## config.mk

```make
export PLATFORM = ihp-sg13g2
export DESIGN_NAME = hsp_drain
export DESIGN_NICKNAME = d
export VERILOG_FILES = /design/src/rtl/hsp_drain.sv
export SDC_FILE = /design/constraint.sdc
export NUM_CORES = 1
export LEC_CHECK = 0
export BUFFER_PORTS_ARGS = -buffer_cell sg13g2_buf_2
export CAP_MARGIN = 20
export CORE_ASPECT_RATIO = 1.25
export CORE_MARGIN = 22
export CORE_UTILIZATION = 48
export CTS_BUF_LIST = sg13g2_buf_16
export DETAILED_ROUTE_END_ITERATION = 12
export GPL_ROUTABILITY_DRIVEN = 0
export PLACE_DENSITY = 0.8
export RECOVER_POWER = 25
export SLEW_MARGIN = 20
export SYNTH_ARGS = -nofsm -noshare
export SYNTH_HDL_FRONTEND = slang
export SYNTH_SLANG_ARGS = --single-unit
```

## constraint.sdc

```tcl
create_clock -name clk -period 1.4 [get_ports clk]
set_input_delay 0.07 -clock clk [delete_from_list [all_inputs] [get_ports clk]]
set_output_delay 0.07 -clock clk [all_outputs]
set_load 0.05 [all_outputs]
```

## src/rtl/hsp_drain.sv

```systemverilog
// HSP FIFO read side: pops records, filters on l/score, packs survivors into a
// valid/ready word stream and closes batches with a count trailer. Define HSP_DRAIN_STATS_EN for drop/max-score stats.
module hsp_drain #(
   parameter int                 FIELD_W     = 8,
   parameter logic [FIELD_W-1:0] TRAILER_TAG = 8'hFF
) (
   input  logic                   clk,
   input  logic                   rst_n,
   input  logic                   drain_en,
   input  logic [FIELD_W-1:0]     score_min,
   input  logic                   flush_req,
   input  logic                   buf_empty,
   input  logic [FIELD_W-1:0]     buf_out_s,
   input  logic [FIELD_W-1:0]     buf_out_q,
   input  logic [FIELD_W-1:0]     buf_out_l,
   input  logic [FIELD_W-1:0]     buf_out_score,
   output logic                   rd_en,
   output logic                   out_valid,
   input  logic                   out_ready,
   output logic [4*FIELD_W-1:0]   out_data,
   output logic                   out_last,
   output logic [3*FIELD_W-1:0]   hsp_cnt,
   output logic                   busy
`ifdef HSP_DRAIN_STATS_EN
   ,
   output logic [15:0]            drop_cnt,
   output logic [FIELD_W-1:0]     max_score
`endif
);

   typedef enum logic [2:0] {
      S_IDLE,
      S_POP,
      S_WAIT,
      S_SEND,
      S_TRAIL
   } state_t;

   state_t state;
   logic   flush_pend;

   function automatic logic [3*FIELD_W-1:0] sat_inc_cnt(input logic [3*FIELD_W-1:0] v);
      return (&v) ? v : v + 1'b1;
   endfunction

   function automatic logic [15:0] sat_inc_16(input logic [15:0] v);
      return (&v) ? v : v + 1'b1;
   endfunction

   // A record survives only with a non-zero length and a score at or above the threshold.
   function automatic logic keep_rec(input logic [FIELD_W-1:0] l,
                                     input logic [FIELD_W-1:0] sc,
                                     input logic [FIELD_W-1:0] smin);
      return (l != '0) && (sc >= smin);
   endfunction

   assign busy = (state != S_IDLE) || flush_pend;

   always_ff @(posedge clk or negedge rst_n) begin
      if (!rst_n) begin
         state      <= S_IDLE;
         rd_en      <= 1'b0;
         out_valid  <= 1'b0;
         out_last   <= 1'b0;
         out_data   <= '0;
         hsp_cnt    <= '0;
         flush_pend <= 1'b0;
`ifdef HSP_DRAIN_STATS_EN
         drop_cnt   <= '0;
         max_score  <= '0;
`endif
      end else begin
         if (flush_req)
            flush_pend <= 1'b1;
         case (state)
            S_IDLE: begin
               // The trailer wins over a new pop so a drained batch closes promptly.
               if (flush_pend && buf_empty) begin
                  state     <= S_TRAIL;
                  out_valid <= 1'b1;
                  out_last  <= 1'b1;
                  out_data  <= {TRAILER_TAG, hsp_cnt};
               end else if (drain_en && !buf_empty) begin
                  state <= S_POP;
                  rd_en <= 1'b1;
               end
            end
            S_POP: begin
               rd_en <= 1'b0;
               state <= S_WAIT;
            end
            S_WAIT: begin
               out_data <= {buf_out_score, buf_out_l, buf_out_q, buf_out_s};
               if (keep_rec(buf_out_l, buf_out_score, score_min)) begin
                  state     <= S_SEND;
                  out_valid <= 1'b1;
               end else begin
                  state <= S_IDLE;
`ifdef HSP_DRAIN_STATS_EN
                  drop_cnt <= sat_inc_16(drop_cnt);
`endif
               end
            end
            S_SEND: begin
               if (out_ready) begin
                  state     <= S_IDLE;
                  out_valid <= 1'b0;
                  hsp_cnt   <= sat_inc_cnt(hsp_cnt);
`ifdef HSP_DRAIN_STATS_EN
                  if (out_data[4*FIELD_W-1:3*FIELD_W] > max_score)
                     max_score <= out_data[4*FIELD_W-1:3*FIELD_W];
`endif
               end
            end
            S_TRAIL: begin
               if (out_ready) begin
                  state      <= S_IDLE;
                  out_valid  <= 1'b0;
                  out_last   <= 1'b0;
                  hsp_cnt    <= '0;
                  // A flush arriving with this handshake opens the next batch's request.
                  flush_pend <= flush_req;
               end
            end
            default: begin
               state <= S_IDLE;
               rd_en <= 1'b0;
            end
         endcase
      end
   end

`ifndef HSP_DRAIN_STATS_EN
   function automatic logic unused_sat16(input logic [15:0] v);
      return ^sat_inc_16(v);
   endfunction
`endif

endmodule

```

# Word level (Yosys, flattened, before mapping)
# Cells that the tools add are included.
[classes] add_sub_neg=1 n_lt_le_gt_ge=1 eq_ne=13 mux=22 bitwise=1 n_reduce_logical=21
[op_table] cell="24-bit 2-to-1 mux" n=3
[op_table] cell="32-bit case mux with 2 select lines" n=1
[op_table] cell="24-bit case mux with 2 select lines" n=1
[op_table] cell="32-bit 2-to-1 mux" n=1
[op_table] cell="24-bit by 1-bit adder with 24-bit output (second input constant)" n=1
[op_table] cell="24-bit AND reduction" n=1
[op_table] cell="2-bit inequality test (second input constant)" n=7
[op_table] cell="3-bit case mux with 4 select lines" n=1
[op_table] cell="3-bit 2-to-1 mux" n=3
[op_table] cell="8-bit >= comparator" n=1
[op_table] cell="1-bit 2-to-1 mux" n=8
[op_table] cell="4-bit AND reduction" n=2
[op_table] cell="8-bit nonzero test" n=1
[op_table] cell="3-bit by 2-bit == test with 1-bit output (second input constant)" n=2
[op_table] cell="3-bit AND reduction" n=2
[op_table] cell="2-bit nonzero test" n=3
[op_table] cell="3-bit nonzero test" n=2
[op_table] cell="1-bit case mux with 2 select lines" n=2
[op_table] cell="2-bit AND reduction" n=2
[op_table] cell="3-bit by 1-bit == test with 1-bit output (second input constant)" n=1
[op_table] cell="3-bit == test (second input constant)" n=1
[op_table] cell="1-bit logical AND" n=3
[op_table] cell="3-bit zero test" n=1
[op_table] cell="3-bit inequality test (second input constant)" n=1
[op_table] cell="8 further kinds" n=8
[word_totals] reg_bits=63 input_bits=46 out_inout_bits=60

# Logic depth before layout (Yosys ltp)
# Gate-level depths: netlist of run 1.
[depth] depth_word=5 depth_mapped=10

# Worst setup path after synthesis of run 1
# OpenSTA, ideal clock, no wires.
[synth_path] path_kind="register to register" start="reg hsp_cnt[0]" end="reg hsp_cnt[8]" setup_time_ps=133 arrival_ps=1440 path_slack_ps=-174 stages_incl_launch_ff=10 period_less_slack_ps=1574 path_cell_list="dfrbpq_1 > and4_1 > buf_8 > nand3_1 > nor4_1 > or2_1 > buf_2 > buf_8 > o21ai_1 > o21ai_1"
[synth_via] elab_chain_cells=4 elab_cells_between_ends=7
[synth_lines] item="start, declared" line_no="22" rtl="output logic [3*FIELD_W-1:0] hsp_cnt,"
[synth_lines] item="start signal, assigned" line_no="108" rtl="hsp_cnt <= sat_inc_cnt(hsp_cnt);"
[synth_lines] item="24-bit by 1-bit adder with 24-bit output" line_no="43" rtl="return (&v) ? v : v + 1'b1;"
[synth_lines] item="24-bit 2-to-1 mux" line_no="43"
[synth_lines] item="24-bit 2-to-1 mux" line_no="105" rtl="if (out_ready) begin"
[synth_lines] item="24-bit case mux with 2 select lines" line_no="75" rtl="case (state)"
# Several ways; a longest one is shown, not always the timed one. The select of a mux whose other input is x is not followed.
# A chain may end at the register's enable or synchronous reset.

# Final worst setup path of run 1
[layout_path] start="reg state[1]" end="reg hsp_cnt[6]"
[layout_via] elab_chain_cells=3 elab_cells_between_ends=8
[layout_lines] item="start, declared" line_no="39" rtl="state_t state;"
[layout_lines] item="start signal, assigned" line_no="61" rtl="state <= S_IDLE;"
[layout_lines] item="start signal, assigned" line_no="79" rtl="state <= S_TRAIL;"
[layout_lines] item="start signal, assigned" line_no="84" rtl="state <= S_POP;"
[layout_lines] item="3-bit by 2-bit == test with 1-bit output or 3-bit == test (tied branches)" line_no="75"
[layout_lines] item="2-bit inequality test (no source line) or 2-bit nonzero test (tied branches)"
[layout_lines] item="4-bit AND reduction (no source line)"
# Several ways; a longest one is shown, not always the timed one.

==> results_dict.tcl, run 1 <==
set metrics [dict create \
    cellPowerDensity_nw_per_um2 946 \
    synthesis.instances 417 \
    irDropWorstVdd_mv 10.1 \
    detail_route.wirelength_um 16300 \
    fin_skew_ns 0.00660 \
    max_freq_ghz 0.732 \
    floorplan.io_pins 106 \
    r2r-start "state[1]" \
    flow.area_growth_from_synthesis_pct 36.8 \
    fillCellCount 642 \
    maxCapViolCount 0 \
    setup_ws_ns 0.0339 \
    critical_path_arrival_ns 1.44 \
    switching_part_of_the_total_power 0.304 \
    design.die.area_um2 25100 \
    synthDistinctLibCells 26 \
    crit-reg2reg-capture "hsp_cnt[6]" \
    status "finished with violations" \
    placement.io_buffers 105 \
    cts.hold.buffers_added 0 \
    timing.critical_path.buf_inv 3 \
    finish.utilization 0.674 \
    tapcell.inserted 0 \
    holdCritStartpoint "buf_out_q[7]" \
    crit_chain "buf_1 -> nor2b_1 -> and2_2 -> nand3_1 -> buf_1 -> or2_1 -> buf_1 -> o21ai_1" \
    worstHoldPathType "primary input to register" \
    internal_power_mw 5.63 \
    critical_path.max_fanout 5 \
    p_leak_nw 322 \
    timing.final.crit_period_ns 1.37 \
    cts_sinks 63 \
    power_frac_clock 0.305 \
    drive_gt1_frac 0.269 \
    timing.setup.critical_path_class "register to register" \
    slew-limit-headroom 0.898 \
    setup_total_negative_slack_ns 0 \
    netlist_top_cells_area "dfrbpq_1 49%, o21ai_1 11%, a21oi_1 6.5%, nand2_1 5.3%, nor2_1 4.3%" \
    finish.net_count 636 \
    post-dp-hpwl_um 13200 \
    data_required_critical_path_ns 1.48 \
    routed_wire_length_per_instance_um 27.0 \
    final-instance-count-excl-fill 603 \
    tightestPinTransition_ns 0.257 \
    worstRegToRegCells 8 \
    yosys_reg_bits 63 \
    drc 0 \
    final_hold_slack_ns 0.0199 \
    grtUsageTotal 0.0900 \
    mean_syn_cell_area_um2 15.0 \
    fp.coreArea_um2 12700 \
    vias_in_the_first_global_route 3576 \
    placed_insts 568 \
    regArea_um2 3110 \
    worst_path_max_delay_cell "dfrbpq_1" \
    globalRoute.totalOverflow 0 \
    slew_viol_final 0 \
    sequential_to_total_area_share_from_yosys_stat 0.493 \
    cp_top_family "simple AND/OR/NAND/NOR gates" \
    switching_power_mw 2.46 \
    min_path_cells 3 \
    multiInputGateArea_um2 2870 \
    crit_path_end_kind "register" \
    top_cell_type_s_share_of_synthesized_area 0.493 \
    cts-htree-levels 4 \
    timing.critical_path.mode_cell "buf_1" \
    placedInstanceArea_um2 7670 \
    antenna_cells_inserted 0 \
    grt_pass1_wl_um 24700 \
    stdcell_area_um2 8560 \
    syn-cell-area_um2 6260 \
    viasPerCell 6.00 \
    hold_path_end "out_data[15]" \
    antenna_found_initial 0 \
    yosys_warnings 1 \
    timing.critical_path.from_type "register" \
    cell_type_with_the_largest_total_area_after_synthesis "dfrbpq_1" \
    share_comb_of_total_power 0.295 \
    clock_path_buffers 2 \
    reg2reg_setup_slack_ns 0.03 \
    sequentialPowerShare 0.400 \
    total_power_mw 8.10 \
    maximum_number_of_pins_on_one_net_before_global_route_repair 17 \
    failed_checks "fanout limit" \
    worstSkewPairLatency_ns 0.21 \
    final_setup_fails 0 \
    synthesis.nets 463 \
    dr.pass1.iters 4 \
    clock_tree_from_tritoncts "done" \
    initial_drc_count 232 \
    clkSlewWorstSetupHoldPaths_ns 0.02 \
    start_util 0.493 \
    die-height_um 172 \
    final_antenna_net_count 0 \
    route.vias.total 3620 \
    die_x_um 146 \
    critPathMaxStageDelay_ns 0.19 \
    fin_crit_sh 0.976 \
    number_of_failing_hold_endpoints_at_the_final_stage 0 \
    place_ws_ns 0.0814 \
    root_buffer_selected_by_cts "buf_16" \
    placementRows 33 \
    cts-buffers-inserted 17 \
    fanout_violations 1 \
]
==> metal layers <==
metal	vias up	track usage	routed length (µm)
Metal5	-	0	0
Metal2	1641	0.243	8670
Metal3	111	0.131	6750
Metal4	0	0.00208	831
Metal1	1868	-	-
==> power groups by stage <==
stage	clock network [mW]	logic (mW)	registers (mW)
4_1_cts	2.49	2.40	3.24
2_1_floorplan	0	0.845	3.91
3_3_place_gp	0	2.32	3.23
5_1_grt	2.57	2.58	3.27
3_5_place_dp	0	2.38	3.25
6_report	2.47	2.39	3.24
==> worst reg2reg max path, stage delays in order (launching register included) <==
cell,delay [ns]
dfrbpq_1,0.19
buf_1,0.12
nor2b_1,0.14
and2_2,0.14
nand3_1,0.17
buf_1,0.12
or2_1,0.13
buf_1,0.11
o21ai_1,0.11
==> synth_stat cells <==
master,count
a21o_1,4
inv_1,16
nand4_1,5
a221oi_1,4
nand2_1,46
nor4_2,2
and4_1,3
nor4_1,4
nand3b_1,4
nor3_1,3
buf_1,16
and2_1,24
nor2b_1,10
or4_1,2
a21oi_1,45
nand3_1,15
nor2_1,37
dfrbpq_1,63
and3_1,2
buf_8,3
buf_2,7
o21ai_1,77
or2_1,4
or3_1,2
a22oi_1,11
nand2b_1,8
==> state kept, by name, summed over array words and instances (netlist names) <==
name / cells
flush_pend: 1
hsp_cnt: 24
out_data: 32
out_last: 1
out_valid: 1
rd_en: 1
state: 3
==> layout make-up <==
type | count | share of cell area
Timing Repair Buffer | 180 | 0.192
Clock inverter | 15 | 0.00954
Sequential cell | 63 | 0.363
Multi-Input combinational cell | 312 | 0.335
Inverter | 16 | 0.0102
Clock buffer | 17 | 0.0901
==> logic make-up (layout without fill, tap and decap cells) <==
kind of cell	after synthesis	count (layout)	synth area share
flip-flops	63	63	0.493
AO/OA/AOI/OAI	141	141	0.213
AND/OR/NAND/NOR	171	171	0.240
buffers and inverters	42	228	0.0539
==> layout by cell type (no fill, tap or decap), types with 3 or more instances in the layout <==
cell type / count
buf_8: 7
nand4_1: 5
a22oi_1: 11
a21o_1: 4
dfrbpq_2: 12
nor2_1: 33
buf_16: 17
a21oi_1: 45
inv_1: 31
nor4_1: 3
nor2b_1: 10
nor4_2: 3
a221oi_1: 4
and2_1: 23
nand2b_1: 8
dfrbpq_1: 51
nand3b_1: 4
nand3_1: 15
buf_1: 57
nand2_1: 46
nor2_2: 4
o21ai_1: 77
or2_1: 4
buf_2: 114
==> what timing repair did <==
item	in CTS	in global routing
setup buffers	0	3
gates resized for setup	0	8
hold endpoints to repair	0	0
setup endpoints to repair	0	24
==> worst max path at each step <==
stage	startpoint	end	slack [ns]	cells after the start
finish	state[1]	hsp_cnt[6]	0.03	8
global route	state[1]	hsp_cnt[4]	-0.05	8
CTS	state[1]	hsp_cnt[17]	0.05	8
detailed placement	state[1]	hsp_cnt[5]	0.08	8
global placement	state[1]	hsp_cnt[10]	0.13	8
floorplan	hsp_cnt[2]	hsp_cnt[22]	-0.009	7
(Power assumes the default switching activity.)
==> inputs of run 2 (changes only) <==
CORE_MARGIN = default   (was 22)
==> run 2 against run 1 <==
Compared with the run above:
- the flow still finishes with violations (fanout limit)
- clock skew increased by 0.00094 ns
- clock-buffer cell count stayed put
- clock power hardly changed
- final cell count is 0.17% lower
- worst hold slack got worse by 0.0055 ns
- die area is 11% lower
- register-to-register slack better by 0.02 ns
- via count rose by 1.6%
- combinational power is 5% lower
- core utilization is 0.80 points lower
- worst setup slack improved by 0.017 ns
- power fell by 1.3%
- critical endpoint is now hsp_cnt[12]
- largest cell class unchanged
==> results_dict.tcl, run 2 (same netlist as run 1, synthesis figures left out) <==
set metrics [dict create \
    status "finished with violations" \
    failed_checks "fanout limit" \
    slew_viol_final 0 \
    maximum_number_of_pins_on_one_net_before_global_route_repair 17 \
    regArea_um2 3110 \
    worstSkewPairLatency_ns 0.21 \
    timing.final.crit_period_ns 1.35 \
    grt_setup_unrepaired "true" \
    clkSlewWorstSetupHoldPaths_ns 0.02 \
    finish.net_count 635 \
    critical_path_arrival_ns 1.42 \
    tapcell.inserted 0 \
    regMostFlops "out_data" \
    metal3_usage 0.138 \
    cellPowerDensity_nw_per_um2 945 \
    stdcell_area_um2 8460 \
    final_antenna_net_count 0 \
    clock_path_buffers 2 \
    design.die.area_um2 22300 \
    antenna_found_initial 0 \
    antenna_cells_inserted 0 \
    fp.coreArea_um2 12700 \
    initial_drc_count 242 \
    dr.pass1.iters 4 \
    setup_total_negative_slack_ns 0 \
    grt_pass1_wl_um 24500 \
    grt_busiest_layer "Metal2" \
    timing.setup.critical_path_class "register to register" \
    cts-buffers-inserted 17 \
    cts-htree-levels 4 \
    timing.critical_path.from_type "register" \
    data_required_critical_path_ns 1.47 \
    global_route.usage.metal4 0.00766 \
    slew-limit-headroom 0.887 \
    clock_tree_from_tritoncts "done" \
    grtUsageTotal 0.0982 \
    placed_insts 566 \
    multiInputGateArea_um2 2850 \
    worstHoldPathType "primary input to register" \
    start_util 0.493 \
    global_route.usage.metal2 0.266 \
    root_buffer_selected_by_cts "buf_16" \
    number_of_failing_hold_endpoints_at_the_final_stage 0 \
    place_ws_ns 0.0514 \
    fin_crit_sh 0.964 \
    min_path_cells 2 \
    detail_route.wirelength_um 15700 \
    most_used_cells_in_the_layout_excluding_fill_and_tap_cells "117 x buf_2, 77 x o21ai_1, 58 x buf_1, 51 x dfrbpq_1, 46 x nand2_1" \
    fanout_violations 1 \
    drive_gt1_frac 0.256 \
    maxCapViolCount 0 \
    route.vias.total 3677 \
    final_setup_fails 0 \
    routed_wire_length_per_instance_um 26.1 \
    final-instance-count-excl-fill 602 \
    largest_reg_flops 32 \
    globalRoute.totalOverflow 0 \
    placedInstanceArea_um2 7580 \
    die_x_um 137 \
    cts_sinks 63 \
    die-height_um 163 \
    setup_ws_ns 0.0510 \
    viasPerCell 6.11 \
    fillCellCount 645 \
    crit_path_end_kind "register" \
    total_power_mw 8.00 \
    post-dp-hpwl_um 12400 \
    max_freq_ghz 0.741 \
    critical_path.max_fanout 6 \
    placementRows 33 \
    vias_in_the_first_global_route 3584 \
    irDropWorstVdd_mv 10.4 \
    drc 0 \
    tightestPinTransition_ns 0.283 \
    p_leak_nw 323 \
    worstRegToRegCells 7 \
    placement.io_buffers 105 \
    reg.largest.list "out_data (32), hsp_cnt (24), state (3)" \
    floorplan.io_pins 106 \
    layout.cells.most_common "buf_2" \
    fin_skew_ns 0.00754 \
    flow.area_growth_from_synthesis_pct 35.2 \
]
[run 2: cell count changes in the layout (fill, tap and decap cells not counted), sizes merged]
| cell | delta |
|---|---|
| buf | -1 |
[run 2: through the flow]
step	util	hold slack, ns
final	0.666	0.0144
after global routing	0.666	0.00433
after CTS	0.664	0.00284
after detailed placement	0.597	0.233
after global placement	0.597	0.231
after floorplan	-	0.166
[run 2: routing by layer]
metal	up-vias	routed length, µm
Metal1	1866	-
Metal2	1684	8260
Metal3	127	6540
Metal4	0	899
Metal5	-	0
[run 2: layout make-up]
class / instances / area share
Clock inverter: 15 / 0.00965
Inverter: 16 / 0.0103
Sequential cell: 63 / 0.367
Clock buffer: 17 / 0.0912
Timing Repair Buffer: 179 / 0.184
Multi-Input combinational cell: 312 / 0.337
[run 2: repair_timing]
| action | CTS | global route |
|---|---|---|
| hold endpoints to repair | 0 | 0 |
| resized for setup | 0 | 2 |
| setup buffers | 0 | 4 |
| endpoints found under the setup margin | 0 | 22 |
| hold buffers | 0 | 0 |
[run 2: path summary, 6_finish.rpt]
kind                                   from     endpoint  slack [ns]
worst max-delay path            hsp_cnt[17]  hsp_cnt[12]        0.05
worst min-delay path              flush_req   flush_pend        0.01
worst max register to register  hsp_cnt[17]  hsp_cnt[12]        0.05
worst min register to register        rd_en        rd_en        0.31
max in group asynchronous             rst_n  hsp_cnt[12]        0.70
min in group asynchronous             rst_n  hsp_cnt[20]        0.15
[run 2: critical path, stage by stage, from the launching register on]
cell	delay [ns]
dfrbpq_2	0.21
nand4_1	0.15
or4_1	0.23
nor4_2	0.16
or2_1	0.16
buf_2	0.14
o21ai_1	0.08
o21ai_1	0.06
[run 2: power by group]
group / internal [mW] / total, mW / switching [mW]
clock: 1.78 / 2.47 / 0.692
sequential: 3.07 / 3.25 / 0.179
combinational: 0.719 / 2.27 / 1.55
